### src/rtl/fxp_vec_acc.sv
// Streaming saturating accumulator for the softmax denominator.
// Sums LEN fixed-point products and holds the result until taken.
module fxp_vec_acc #(
  parameter int DATA_W = 32,
  parameter int FRAC_W = 16,
  parameter int CNT_W  = 10
) (
  input  logic              clk_i,
  input  logic              rst_i,
  input  logic              start_i,
  input  logic [CNT_W-1:0]  len_i,
  input  logic [DATA_W-1:0] data_i,
  input  logic              valid_i,
  output logic              ready_o,
  output logic [DATA_W-1:0] sum_o,
  output logic              sum_valid_o,
  input  logic              sum_ready_i,
  output logic              sat_o,
  output logic              busy_o
);

  // Input and sum share one Q format, so FRAC_W only has to be sane.
  if (FRAC_W >= DATA_W) begin : g_bad_frac
    $error("FRAC_W must be smaller than DATA_W");
  end

  typedef enum logic [1:0] {
    IDLE = 2'd0,
    ACC  = 2'd1,
    DONE = 2'd2
  } state_t;

  localparam logic [DATA_W-1:0] MAX_V = {1'b0, {(DATA_W-1){1'b1}}};
  localparam logic [DATA_W-1:0] MIN_V = {1'b1, {(DATA_W-1){1'b0}}};

  state_t             state;
  state_t             state_n;
  logic [DATA_W-1:0]  acc;
  logic [CNT_W-1:0]   cnt;
  logic [CNT_W-1:0]   len_q;
  logic               sat;
  logic               fire;
  logic               last;
  logic [DATA_W:0]    wide;
  logic               ovf;
  logic [DATA_W-1:0]  add_res;

  assign fire = valid_i && ready_o;
  assign last = (cnt == len_q - 1'b1);

  // Widened add; a sign mismatch in the top two bits means overflow.
  always_comb begin
    wide    = {acc[DATA_W-1], acc} + {data_i[DATA_W-1], data_i};
    ovf     = wide[DATA_W] ^ wide[DATA_W-1];
    add_res = wide[DATA_W-1:0];
    if (ovf) add_res = wide[DATA_W] ? MIN_V : MAX_V;
  end

  // State register.
  always_ff @(posedge clk_i) begin
    if (rst_i) state <= IDLE;
    else       state <= state_n;
  end

  // Next-state logic; start is only seen while idle.
  always_comb begin
    state_n = state;
    unique case (state)
      IDLE: begin
        if (start_i) state_n = (len_i == '0) ? DONE : ACC;
      end
      ACC: begin
        if (fire && last) state_n = DONE;
      end
      DONE: begin
        if (sum_ready_i) state_n = IDLE;
      end
      default: state_n = IDLE;
    endcase
  end

  // Handshake outputs decoded from state.
  always_comb begin
    ready_o     = (state == ACC);
    sum_valid_o = (state == DONE);
    busy_o      = (state != IDLE);
  end

  // Accumulator, element counter, latched length and sticky saturation.
  always_ff @(posedge clk_i) begin
    if (rst_i) begin
      acc   <= '0;
      cnt   <= '0;
      len_q <= '0;
      sat   <= 1'b0;
    end else if (state == IDLE && start_i) begin
      acc   <= '0;
      cnt   <= '0;
      len_q <= len_i;
      sat   <= 1'b0;
    end else if (fire) begin
      acc   <= add_res;
      cnt   <= cnt + 1'b1;
      sat   <= sat | ovf;
    end
  end

  assign sum_o = acc;
  assign sat_o = sat;

endmodule

### config.mk
export PLATFORM = ihp-sg13g2
export DESIGN_NAME = fxp_vec_acc
export DESIGN_NICKNAME = d
export VERILOG_FILES = /design/src/rtl/fxp_vec_acc.sv
export SDC_FILE = /design/constraint.sdc
export NUM_CORES = 1
export LEC_CHECK = 0
export ABC_AREA = 0
export BUFFER_PORTS_ARGS = -buffer_cell sg13g2_buf_4
export CORE_MARGIN = 20
export CORE_UTILIZATION = 42
export CTS_CLUSTER_DIAMETER = 100
export DETAILED_ROUTE_END_ITERATION = 16
export GPL_ROUTABILITY_DRIVEN = 0
export GPL_TIMING_DRIVEN = 1
export PLACE_DENSITY = 0.58
export SETUP_SLACK_MARGIN = 0.4
export SYNTH_ARGS = -nofsm -noshare
export SYNTH_HDL_FRONTEND = slang
export SYNTH_SLANG_ARGS = --single-unit
### constraint.sdc
create_clock -name clk_i -period 2.61 [get_ports clk_i]
set_clock_uncertainty 0.05 [all_clocks]
set_input_delay 0.261 -clock clk_i [delete_from_list [all_inputs] [get_ports clk_i]]
set_output_delay 0.261 -clock clk_i [all_outputs]
set_load 0.05 [all_outputs]
### Word level (Yosys, flattened, before mapping)

Index checks and enable logic that the tools add are counted.

* register bits: 55
* bits in latches: 0
* memory bits (writable): 0
* memory bits (read-only): 0
* bits of input ports: 47
* output and inout port bits: 36
* memories: 0

* add/subtract/negate cells: 3
* $mul: 0
* div/mod/pow operators: 0
* order comparisons: 0
* eq/ne operators: 6
* shifts and indexed selects: 0
* muxes and demuxes: 7
* bitwise operators: 2
* reductions and logical operators: 8

Operator list (number)
* 2-to-1 mux 32 bit: 2
* adder 32 x 32 -> 33 bit: 1
* adder 10 x 1 -> 10 bit (second input constant): 1
* == test 10 bit: 1
* zero test 10 bit: 1
* subtractor 10 x 1 -> 10 bit (second input constant): 1
* 2-to-1 mux 2 bit: 4
* one-hot mux 2 bit (3 select lines): 1
* != test 2 x 1 -> 1 bit (second input constant): 2
* logical AND 1 bit: 3
* AND reduction 3 bit: 1
* == test 2 x 1 -> 1 bit (second input constant): 1
* == test 2 bit (second input constant): 1
* zero test 2 bit: 1
* != test 2 bit (second input constant): 1
* nonzero test 2 bit: 1
* OR reduction 2 bit: 1
* bitwise OR 1 bit: 1
* XOR 1 bit: 1

### Logic depth before layout (Yosys ltp)

Gate-level depths: netlist of run 1.

* depth after elaboration: 5
* depth in mapped cells: 15

### Least setup slack after synthesis of run 1

Ideal clock, no wire load.

* path type: reg2reg
* from: register acc[17], in the netlist sum_o[17]
* to: register acc[25], in the netlist sum_o[25]
* data arrival time: 1.908 ns
* data required time: 2.436 ns
* setup slack: 0.527 ns
* cell stages (with the launch flop): 15
* path buffers: 3
* path through: dfrbpq_1 xor2_1 o21ai_1 or4_1 buf_1 nand4_1 and4_1 a221oi_1 o21ai_1 buf_4 and3_2 buf_8 nand2b_1 mux2_1 a21oi_2

* word-level cells in the longest chain between the ends: 3

Ends and longest elaborated chain
* start, declared: line 38 `logic [DATA_W-1:0] acc;`
* start signal, assigned: line 102 `acc <= add_res;`
* adder 32 x 32 -> 33 bit *: line 53 `wide = {acc[DATA_W-1], acc} + {data_i[DATA_W-1], data_i};`
* 2-to-1 mux 32 bit or XOR 1 bit (tied branches): line 56, 54
* 2-to-1 mux 32 bit *: line 56 `if (ovf) add_res = wide[DATA_W] ? MIN_V : MAX_V;`

Mark *: on every way between the ends. The rest lies on a longest branch, timed or not.
A chain may end at the register's enable or synchronous reset.

### Final worst setup path of run 1

* from: register acc[17], in the netlist sum_o[17]
* to: register acc[0], in the netlist sum_o[0]

The elaborated chain is that of the path after synthesis.

==> summary.md, run 1 <==
| Metric | Value |
|---|---|
| Status | finished clean |
| Drt total wl | 18700 um |
| Vias in the first global route | 4515 |
| Number of max-cap violations | 0 |
| Element type at the critical path end | register |
| Root Driver | buf_8 |
| CTS clk-pin slew, worst paths | 0.03 ns |
| Syn Area/Cell | 13.4 sq um |
| Die height | 180 um |
| Fmax | 472 MHz |
| Die outline area | 32600 sq um |
| Initial antenna violation count | 0 |
| Residual DRC | 0 |
| Power per cell area | 218 nW/um^2 |
| Multi-input logic area | 4960 sq um |
| Hold Path Class | in2reg |
| Yosys warns | 1 |
| Post-DP HPWL | 14900 um |
| IO Pins | 83 |
| Number of setup violations in the final report | 0 |
| Setup TNS | 0 ns |
| Avg WL per Cell | 23.8 um |
| Grt ovf | 0 |
| Cell area after synthesis | 8280 sq um |
| FF-to-FF End | sum_o[0]$_SDFFE_PP0P_ |
| Initial DRC Count | 224 |
| # rows | 36 |
| Number of fill cells | 1159 |
| Max FO, Critical Path | 8 |
| Die W | 180 um |
| TritonCTS clock tree | built |
| GRT Total Usage | 7.60% |
| Final Hold Vio Count | 0 |
| Cell variety after synth | 37 |
| DRT Pass-1 Iters | 4 |
| Nets | 832 |
| Setup ws final | 0.491 ns |
| CTS buffer count | 9 |
| Hold EP | len_q[1]$_SDFFE_PP0P_ |
| Period utilization | 81.2% |
| Crit. Startpoint | sum_o[17]$_SDFFE_PP0P_ |
| Leak pwr | 0.605 uW |
| RSZ-0062 raised after global routing | yes |
| Largest net degree at the start of global routing | 9 |
| FF-to-FF path depth | 13 |
| First-pass GRT wire length | 28800 um |
| Worst-Margin Slew | 0.470 ns |
| Max-slew violation count | 0 |
| Slew HR | 81.2% |
| #FFs+latches synth | 55 |
| Share of layout cells above drive strength 1 | 16.5% |
| Via Count | 4569 |
| Tap cells | 0 |
| Hold Path Cell Cnt | 2 |
| Reg-to-reg setup timing slack | 0.49 ns |
| ANT cells | 0 |
| Clock tree buffer depth | 2 |
| Initial Util | 43.4% |
| Area grow syn2layout | 22.3% |
| Startpoint Class | register |
| Crit path required time | 2.61 ns |
| Placement Setup Slack | 0.139 ns |
| Remaining antenna violation count | 0 |
| Arr. time, crit path | 2.12 ns |
| Post-synthesis cell count | 616 |
| Port buffer count | 82 |
| Worst setup path class | reg2reg |
| Pins over their fanout limit | 0 |
| Worst vdd ir | 2990 uV |
| Register Area | 2710 sq um |
| Core Area | 19100 sq um |
| Hold_sp | rst_i |
| Seq/Total Area, Yosys | 32.5% |
| Inst Count DP | 741 |
| Clock latency on the worst-skew pair | 0.18 ns |
| H-tree levels | 3 |
| Clk sinks | 55 |
| Final cell count without fillers | 784 |
| Via-to-Cell Ratio | 5.83 |
| # hold bufs at CTS | 0 |
| Fin crit period | 2.12 ns |
| R2r startpoint | sum_o[17]$_SDFFE_PP0P_ |
worst max-delay path: stages, from the launching register on:
cell	delay, ns
dfrbpq_2	0.22
xor2_1	0.15
o21ai_1	0.07
or4_1	0.27
nand4_1	0.09
and4_1	0.20
a221oi_1	0.12
o21ai_1	0.17
buf_1	0.12
nand2_2	0.09
buf_2	0.17
nor3_1	0.12
o21ai_1	0.08
a21oi_1	0.07
worst max path at each step:
stage | to | slack (ns) | depth (start not counted)
global route | sum_o[7]$_SDFFE_PP0P_ | 0.35 | 13
detailed placement | sum_o[5]$_SDFFE_PP0P_ | 0.14 | 13
global placement | sum_o[5]$_SDFFE_PP0P_ | 0.22 | 13
finish | sum_o[0]$_SDFFE_PP0P_ | 0.49 | 13
floorplan | sum_o[25]$_SDFFE_PP0P_ | 0.53 | 14
CTS | sum_o[5]$_SDFFE_PP0P_ | 0.40 | 12
layout make-up:
class,instances,area share (%)
Tie cell,55,3.94
Multi-Input combinational cell,493,48.9
Clock inverter,1,0.0537
Sequential cell,55,26.8
Timing Repair Buffer,143,16.7
Inverter,28,1.52
Clock buffer,9,2.10
synth_stat cells:
cell type | count | area, sq um
nand2_1 | 60 | 435
a22oi_1 | 9 | 97.6
inv_2 | 1 | 7.26
and2_1 | 23 | 209
buf_8 | 8 | 189
or3_1 | 6 | 76.2
a221oi_1 | 18 | 261
tiehi | 1 | 7.26
buf_1 | 20 | 145
nor3_1 | 11 | 99.8
nor2b_1 | 20 | 181
buf_2 | 4 | 36.3
xnor2_1 | 32 | 464
a21oi_1 | 62 | 562
mux2_1 | 5 | 90.7
nand2_2 | 2 | 21.8
nand4_1 | 8 | 87.1
nand3_1 | 16 | 145
nand2b_1 | 8 | 72.6
nor3_2 | 3 | 49.0
buf_16 | 1 | 45.4
nor2_1 | 63 | 457
inv_1 | 27 | 147
o21ai_1 | 72 | 653
xor2_1 | 27 | 392
and4_1 | 3 | 43.5
nor4_1 | 5 | 54.4
or4_1 | 1 | 14.5
a21oi_2 | 3 | 43.5
nand3b_1 | 1 | 12.7
and3_1 | 5 | 63.5
nor2_2 | 2 | 21.8
dfrbpq_1 | 55 | 2690
and3_2 | 3 | 38.1
buf_4 | 6 | 87.1
a21o_1 | 14 | 178
or2_1 | 11 | 99.8
where the power goes:
part           internal (uW)  switching [uW]
Combinational            208             288
Clock                    256             221
Sequential              1200            35.4
Total                   1660             545
routing by layer:
layer,part of all wire (%),wire length [um],vias to the layer above,track usage [%]
Metal1,-,-,2437,-
Metal2,52,9690,2063,18.7
Metal3,46,8600,69,12.4
Metal4,2.1,399,0,0
Metal5,0,0,-,0
registers in the layout (all words and copies together), names as in the netlist:
signal	cells
len_q	10
cnt	10
sat_o	1
sum_o	32
state	2
cell usage in the layout (no fill, tap or decap), types with 11 or more instances in the layout:
master	Yosys	layout
a21o_1	14	14
nor2b_1	20	20
a221oi_1	18	18
buf_4	6	84
buf_8	8	11
nor2_1	63	62
dfrbpq_1	55	45
xor2_1	27	27
a21oi_1	62	60
tiehi	1	55
or2_1	11	11
xnor2_1	32	32
nand2_1	60	60
and2_1	23	23
nand3_1	16	16
o21ai_1	72	72
inv_1	27	28
buf_1	20	52
kinds of logic after synthesis:
logic type / count (synthesis) / share of synthesized area, %
compound gates: 178 / 21.7
other cells: 1 / 0.0876
flops: 55 / 32.5
mux: 5 / 1.10
xor+xnor: 59 / 10.3
buf+inv: 67 / 7.93
simple gates: 251 / 26.3
what timing repair did:
item | 4_1_cts | 5_1_grt
setup buffers | 4 | 29
resized for setup | 1 | 20
endpoints found under the setup margin | 25 | 29
pin swaps | 3 | 23
through the flow:
step	utilization (%)	power [uW]	hold slack, ns	instance area, sq um
2_1_floorplan	-	1570	0.231	8680
3_5_place_dp	50.3	1720	0.245	9590
5_1_grt	53.1	2300	0.173	10100
3_3_place_gp	50.3	1720	0.245	9590
4_1_cts	51.6	2200	0.172	9850
6_report	53.1	2210	0.184	10100
Note: power is estimated with default switching activity, not from simulation.
==> run 2, diff against run 1 <==
--- a/config.mk
+++ b/config.mk
@@ -5,7 +5,7 @@
 export SDC_FILE = /design/constraint.sdc
 export NUM_CORES = 1
 export LEC_CHECK = 0
-export ABC_AREA = 0
+export ABC_AREA = 1
 export BUFFER_PORTS_ARGS = -buffer_cell sg13g2_buf_4
 export CORE_MARGIN = 20
 export CORE_UTILIZATION = 42
@@ -13,7 +13,7 @@
 export DETAILED_ROUTE_END_ITERATION = 16
 export GPL_ROUTABILITY_DRIVEN = 0
 export GPL_TIMING_DRIVEN = 1
-export PLACE_DENSITY = 0.58
+export PLACE_DENSITY = 0.62
 export SETUP_SLACK_MARGIN = 0.4
 export SYNTH_ARGS = -nofsm -noshare
 export SYNTH_HDL_FRONTEND = slang
==> constraint.sdc (replaced) <==
create_clock -name clk_i -period 1.91 [get_ports clk_i]
set_clock_uncertainty 0.05 [all_clocks]
set_input_delay 0.191 -clock clk_i [delete_from_list [all_inputs] [get_ports clk_i]]
set_output_delay 0.191 -clock clk_i [all_outputs]
set_load 0.05 [all_outputs]
==> summary.md, run 2 <==
| Metric | Value |
|---|---|
| Worst setup path class | reg2reg |
| Commonest non-fill, non-tap cells in the layout | 243 x buf_1, 91 x buf_4, 79 x nand2_1, 57 x inv_1, 55 x tiehi |
| H-tree levels | 3 |
| Reg-to-reg setup timing slack | -1.20 ns |
| Metal3 GRT Util | 12.5% |
| IO Pins | 83 |
| Max-slew violation count | 0 |
| Cell variety after synth | 26 |
| Grt ovf | 0 |
| FF-to-FF path depth | 38 |
| Via Count | 5144 |
| Die W | 171 um |
| TritonCTS clock tree | built |
| Most frequent cell after synthesis | nand2_1 |
| Failing checks | setup timing |
| DRT Pass-1 Iters | 4 |
| Commonest non-fill, non-tap cell in the layout | buf_1 |
| CTS buffer count | 9 |
| Initial DRC Count | 291 |
| Utilization after layout | 73.3% |
| Fin crit period | 3.11 ns |
| Metal2 Use GR | 23.7% |
| Die height | 171 um |
| #FFs+latches synth | 55 |
| Port buffer count | 82 |
| Number of setup violations in the final report | 33 |
| Worst-Margin Slew | 0.223 ns |
| Largest net degree at the start of global routing | 9 |
| CTS clk-pin slew, worst paths | 0.05 ns |
| Number of fill cells | 756 |
| Period utilization | 163% |
| R2r startpoint | sum_o[1]$_SDFFE_PP0P_ |
| GRT Total Usage | 9.03% |
| Startpoint Class | register |
| Hold Path Cell Cnt | 2 |
| Placed inst area | 9710 sq um |
| Prevailing post-synth register cell | dfrbpq_1 |
| Overall power | 4440 uW |
| Remaining antenna violation count | 0 |
| Element type at the critical path end | register |
| Leak pwr | 0.371 uW |
| Area grow syn2layout | 66.0% |
| Cell area after synthesis | 7160 sq um |
| Max FFs per register | 32 |
| Clock latency on the worst-skew pair | 0.24 ns |
| Via-to-Cell Ratio | 5.15 |
| Sum of buffers and inverters on the critical path | 34 |
| Fmax | 322 MHz |
| Clock tree buffer depth | 2 |
| Top delay family on crit path | buffers and inverters |
| Syn Area/Cell | 12.7 sq um |
| # rows | 33 |
| Tap cells | 0 |
| Crit path required time | 1.97 ns |
| GR peak layer | Metal2 |
| Status | finished, violations left |
| Initial Util | 44.1% |
| Number of max-cap violations | 0 |
| Clk sinks | 55 |
| FF-to-FF End | sum_o[1]$_SDFFE_PP0P_ |
| Worst vdd ir | 8800 uV |
| CP peak stage delay | 0.20 ns |
| # hold bufs at CTS | 0 |
| CP max-delay cell | dfrbpq_2 |
| Residual DRC | 0 |
| Hold_sp | rst_i |
| Root Driver | buf_4 |
| Final Hold Vio Count | 0 |
| ANT cells | 0 |
| Post-synthesis cell count | 563 |
| Pins over their fanout limit | 0 |
| Yosys warns | 1 |
| Initial antenna violation count | 0 |
| Arr. time, crit path | 3.16 ns |
| Grt Metal4 use | 1.47% |
| Most frequent CP cell | buf_1 |
| First-pass GRT wire length | 30500 um |
| Avg WL per Cell | 20.5 um |
| RSZ-0062 raised after global routing | yes |
| Max FO, Critical Path | 4 |
| Power per cell area | 373 nW/um^2 |
| Core Area | 16200 sq um |
| Nets | 1040 |
| Final Instance Area | 11900 sq um |
| Hold Path Class | in2reg |
| Share of layout cells above drive strength 1 | 27.2% |
| Die outline area | 29100 sq um |
| Seq/Total Area, Yosys | 37.6% |
| Top cells by area, synth | dfrbpq_1 38%, nand2_1 10%, o21ai_1 6.6% |
| Slew HR | 91.1% |
| Vias in the first global route | 5033 |
| Most frequent cells after synthesis | 103 x nand2_1, 65 x inv_1, 55 x dfrbpq_1, 55 x nor2_1, 52 x o21ai_1 |
| Drt total wl | 20400 um |
| Yosys top cell by area | dfrbpq_1 |
| Post-DP HPWL | 12500 um |
| Hold EP | state[0]$_SDFFE_PP0P_ |
| Yosys top cell area share | 37.6% |
| Setup ws final | -1.20 ns |
==> run 2: cell types whose count changed in the layout (fill, tap and decap cells not counted), moves of 29 or more <==
| cell | previous run | this run |
|---|---|---|
| a21oi_1 | 60 | 24 |
| a21oi_2 | 5 | 34 |
| buf_1 | 52 | 243 |
| buf_2 | 5 | 35 |
| inv_1 | 28 | 57 |
| nand2_2 | 2 | 45 |
==> run 2: power breakdown <==
part           internal (uW)  switching, uW
combinational            940           1130
clock                    211            270
sequential              1790           99.4
total                   2940           1500
==> run 2: worst max-delay path by stage <==
stage	startpoint	to	slack, ns	cells past startpoint
after detailed placement	data_i[0]	sum_o[27]$_SDFFE_PP0P_	-0.77	35
after floorplan	sum_o[0]$_SDFFE_PP0P_	sum_o[5]$_SDFFE_PP0P_	-0.50	35
after global routing	sum_o[1]$_SDFFE_PP0P_	sum_o[1]$_SDFFE_PP0P_	-1.31	38
after global placement	data_i[0]	sum_o[27]$_SDFFE_PP0P_	-0.67	35
after CTS	sum_o[1]$_SDFFE_PP0P_	sum_o[27]$_SDFFE_PP0P_	-0.65	35
final	sum_o[1]$_SDFFE_PP0P_	sum_o[1]$_SDFFE_PP0P_	-1.20	38
==> run 2: worst reg2reg max path, delay by kind of cell (launching register included) <==
kind | cells | stage delay, ns
flops | 1 | 0.20
compound gates | 1 | 0.09
simple gates | 2 | 0.10
xor+xnor | 1 | 0.14
buf+inv | 34 | 2.40
==> run 2: repair_timing <==
action	4_1_cts	5_1_grt
setup buffers	142	25
resized for setup	43	93
pin swaps	16	33
endpoints found under the setup margin	37	45
==> run 2: layer usage <==
layer | routed length (um) | vias up
Metal2 | 10800 | 2238
Metal4 | 1760 | 2
Metal1 | - | 2674
Metal3 | 7860 | 230
Metal5 | 0 | -
==> run 2: per-stage QoR <==
step,hold slack [ns],std cells,TNS [ns],setup slack [ns]
2_1_floorplan,0.194,617,-16.06,-0.502
3_3_place_gp,0.242,815,-20.22,-0.670
3_5_place_dp,0.247,815,-22.82,-0.774
4_1_cts,0.0306,973,-20.48,-0.649
5_1_grt,0.0248,998,-35.29,-1.31
6_report,0.0491,998,-29.22,-1.20
==> run 2: cells by family (layout without fill, tap and decap cells) <==
kind of cell           after synthesis  count (layout)  synth area share, %
AND/OR/NAND/NOR                    276             276                 31.9
AO/OA/AOI/OAI                      116             116                 15.8
buffers and inverters               81             462                 7.78
XOR/XNOR                            34              34                 6.89
flip-flops                          55              55                 37.6
other                                1              55                0.101
==> run 2: final cells by class <==
class | count | area [sq um] | share of cell area (%)
clock inverters | 1 | 5.44 | 0.0458
clock buffers | 15 | 174 | 1.47
tie cells | 55 | 399 | 3.36
inverters | 65 | 377 | 3.17
repair buffers | 381 | 4000 | 33.6
multi-input cells | 426 | 4230 | 35.6
flip-flops and latches | 55 | 2710 | 22.8
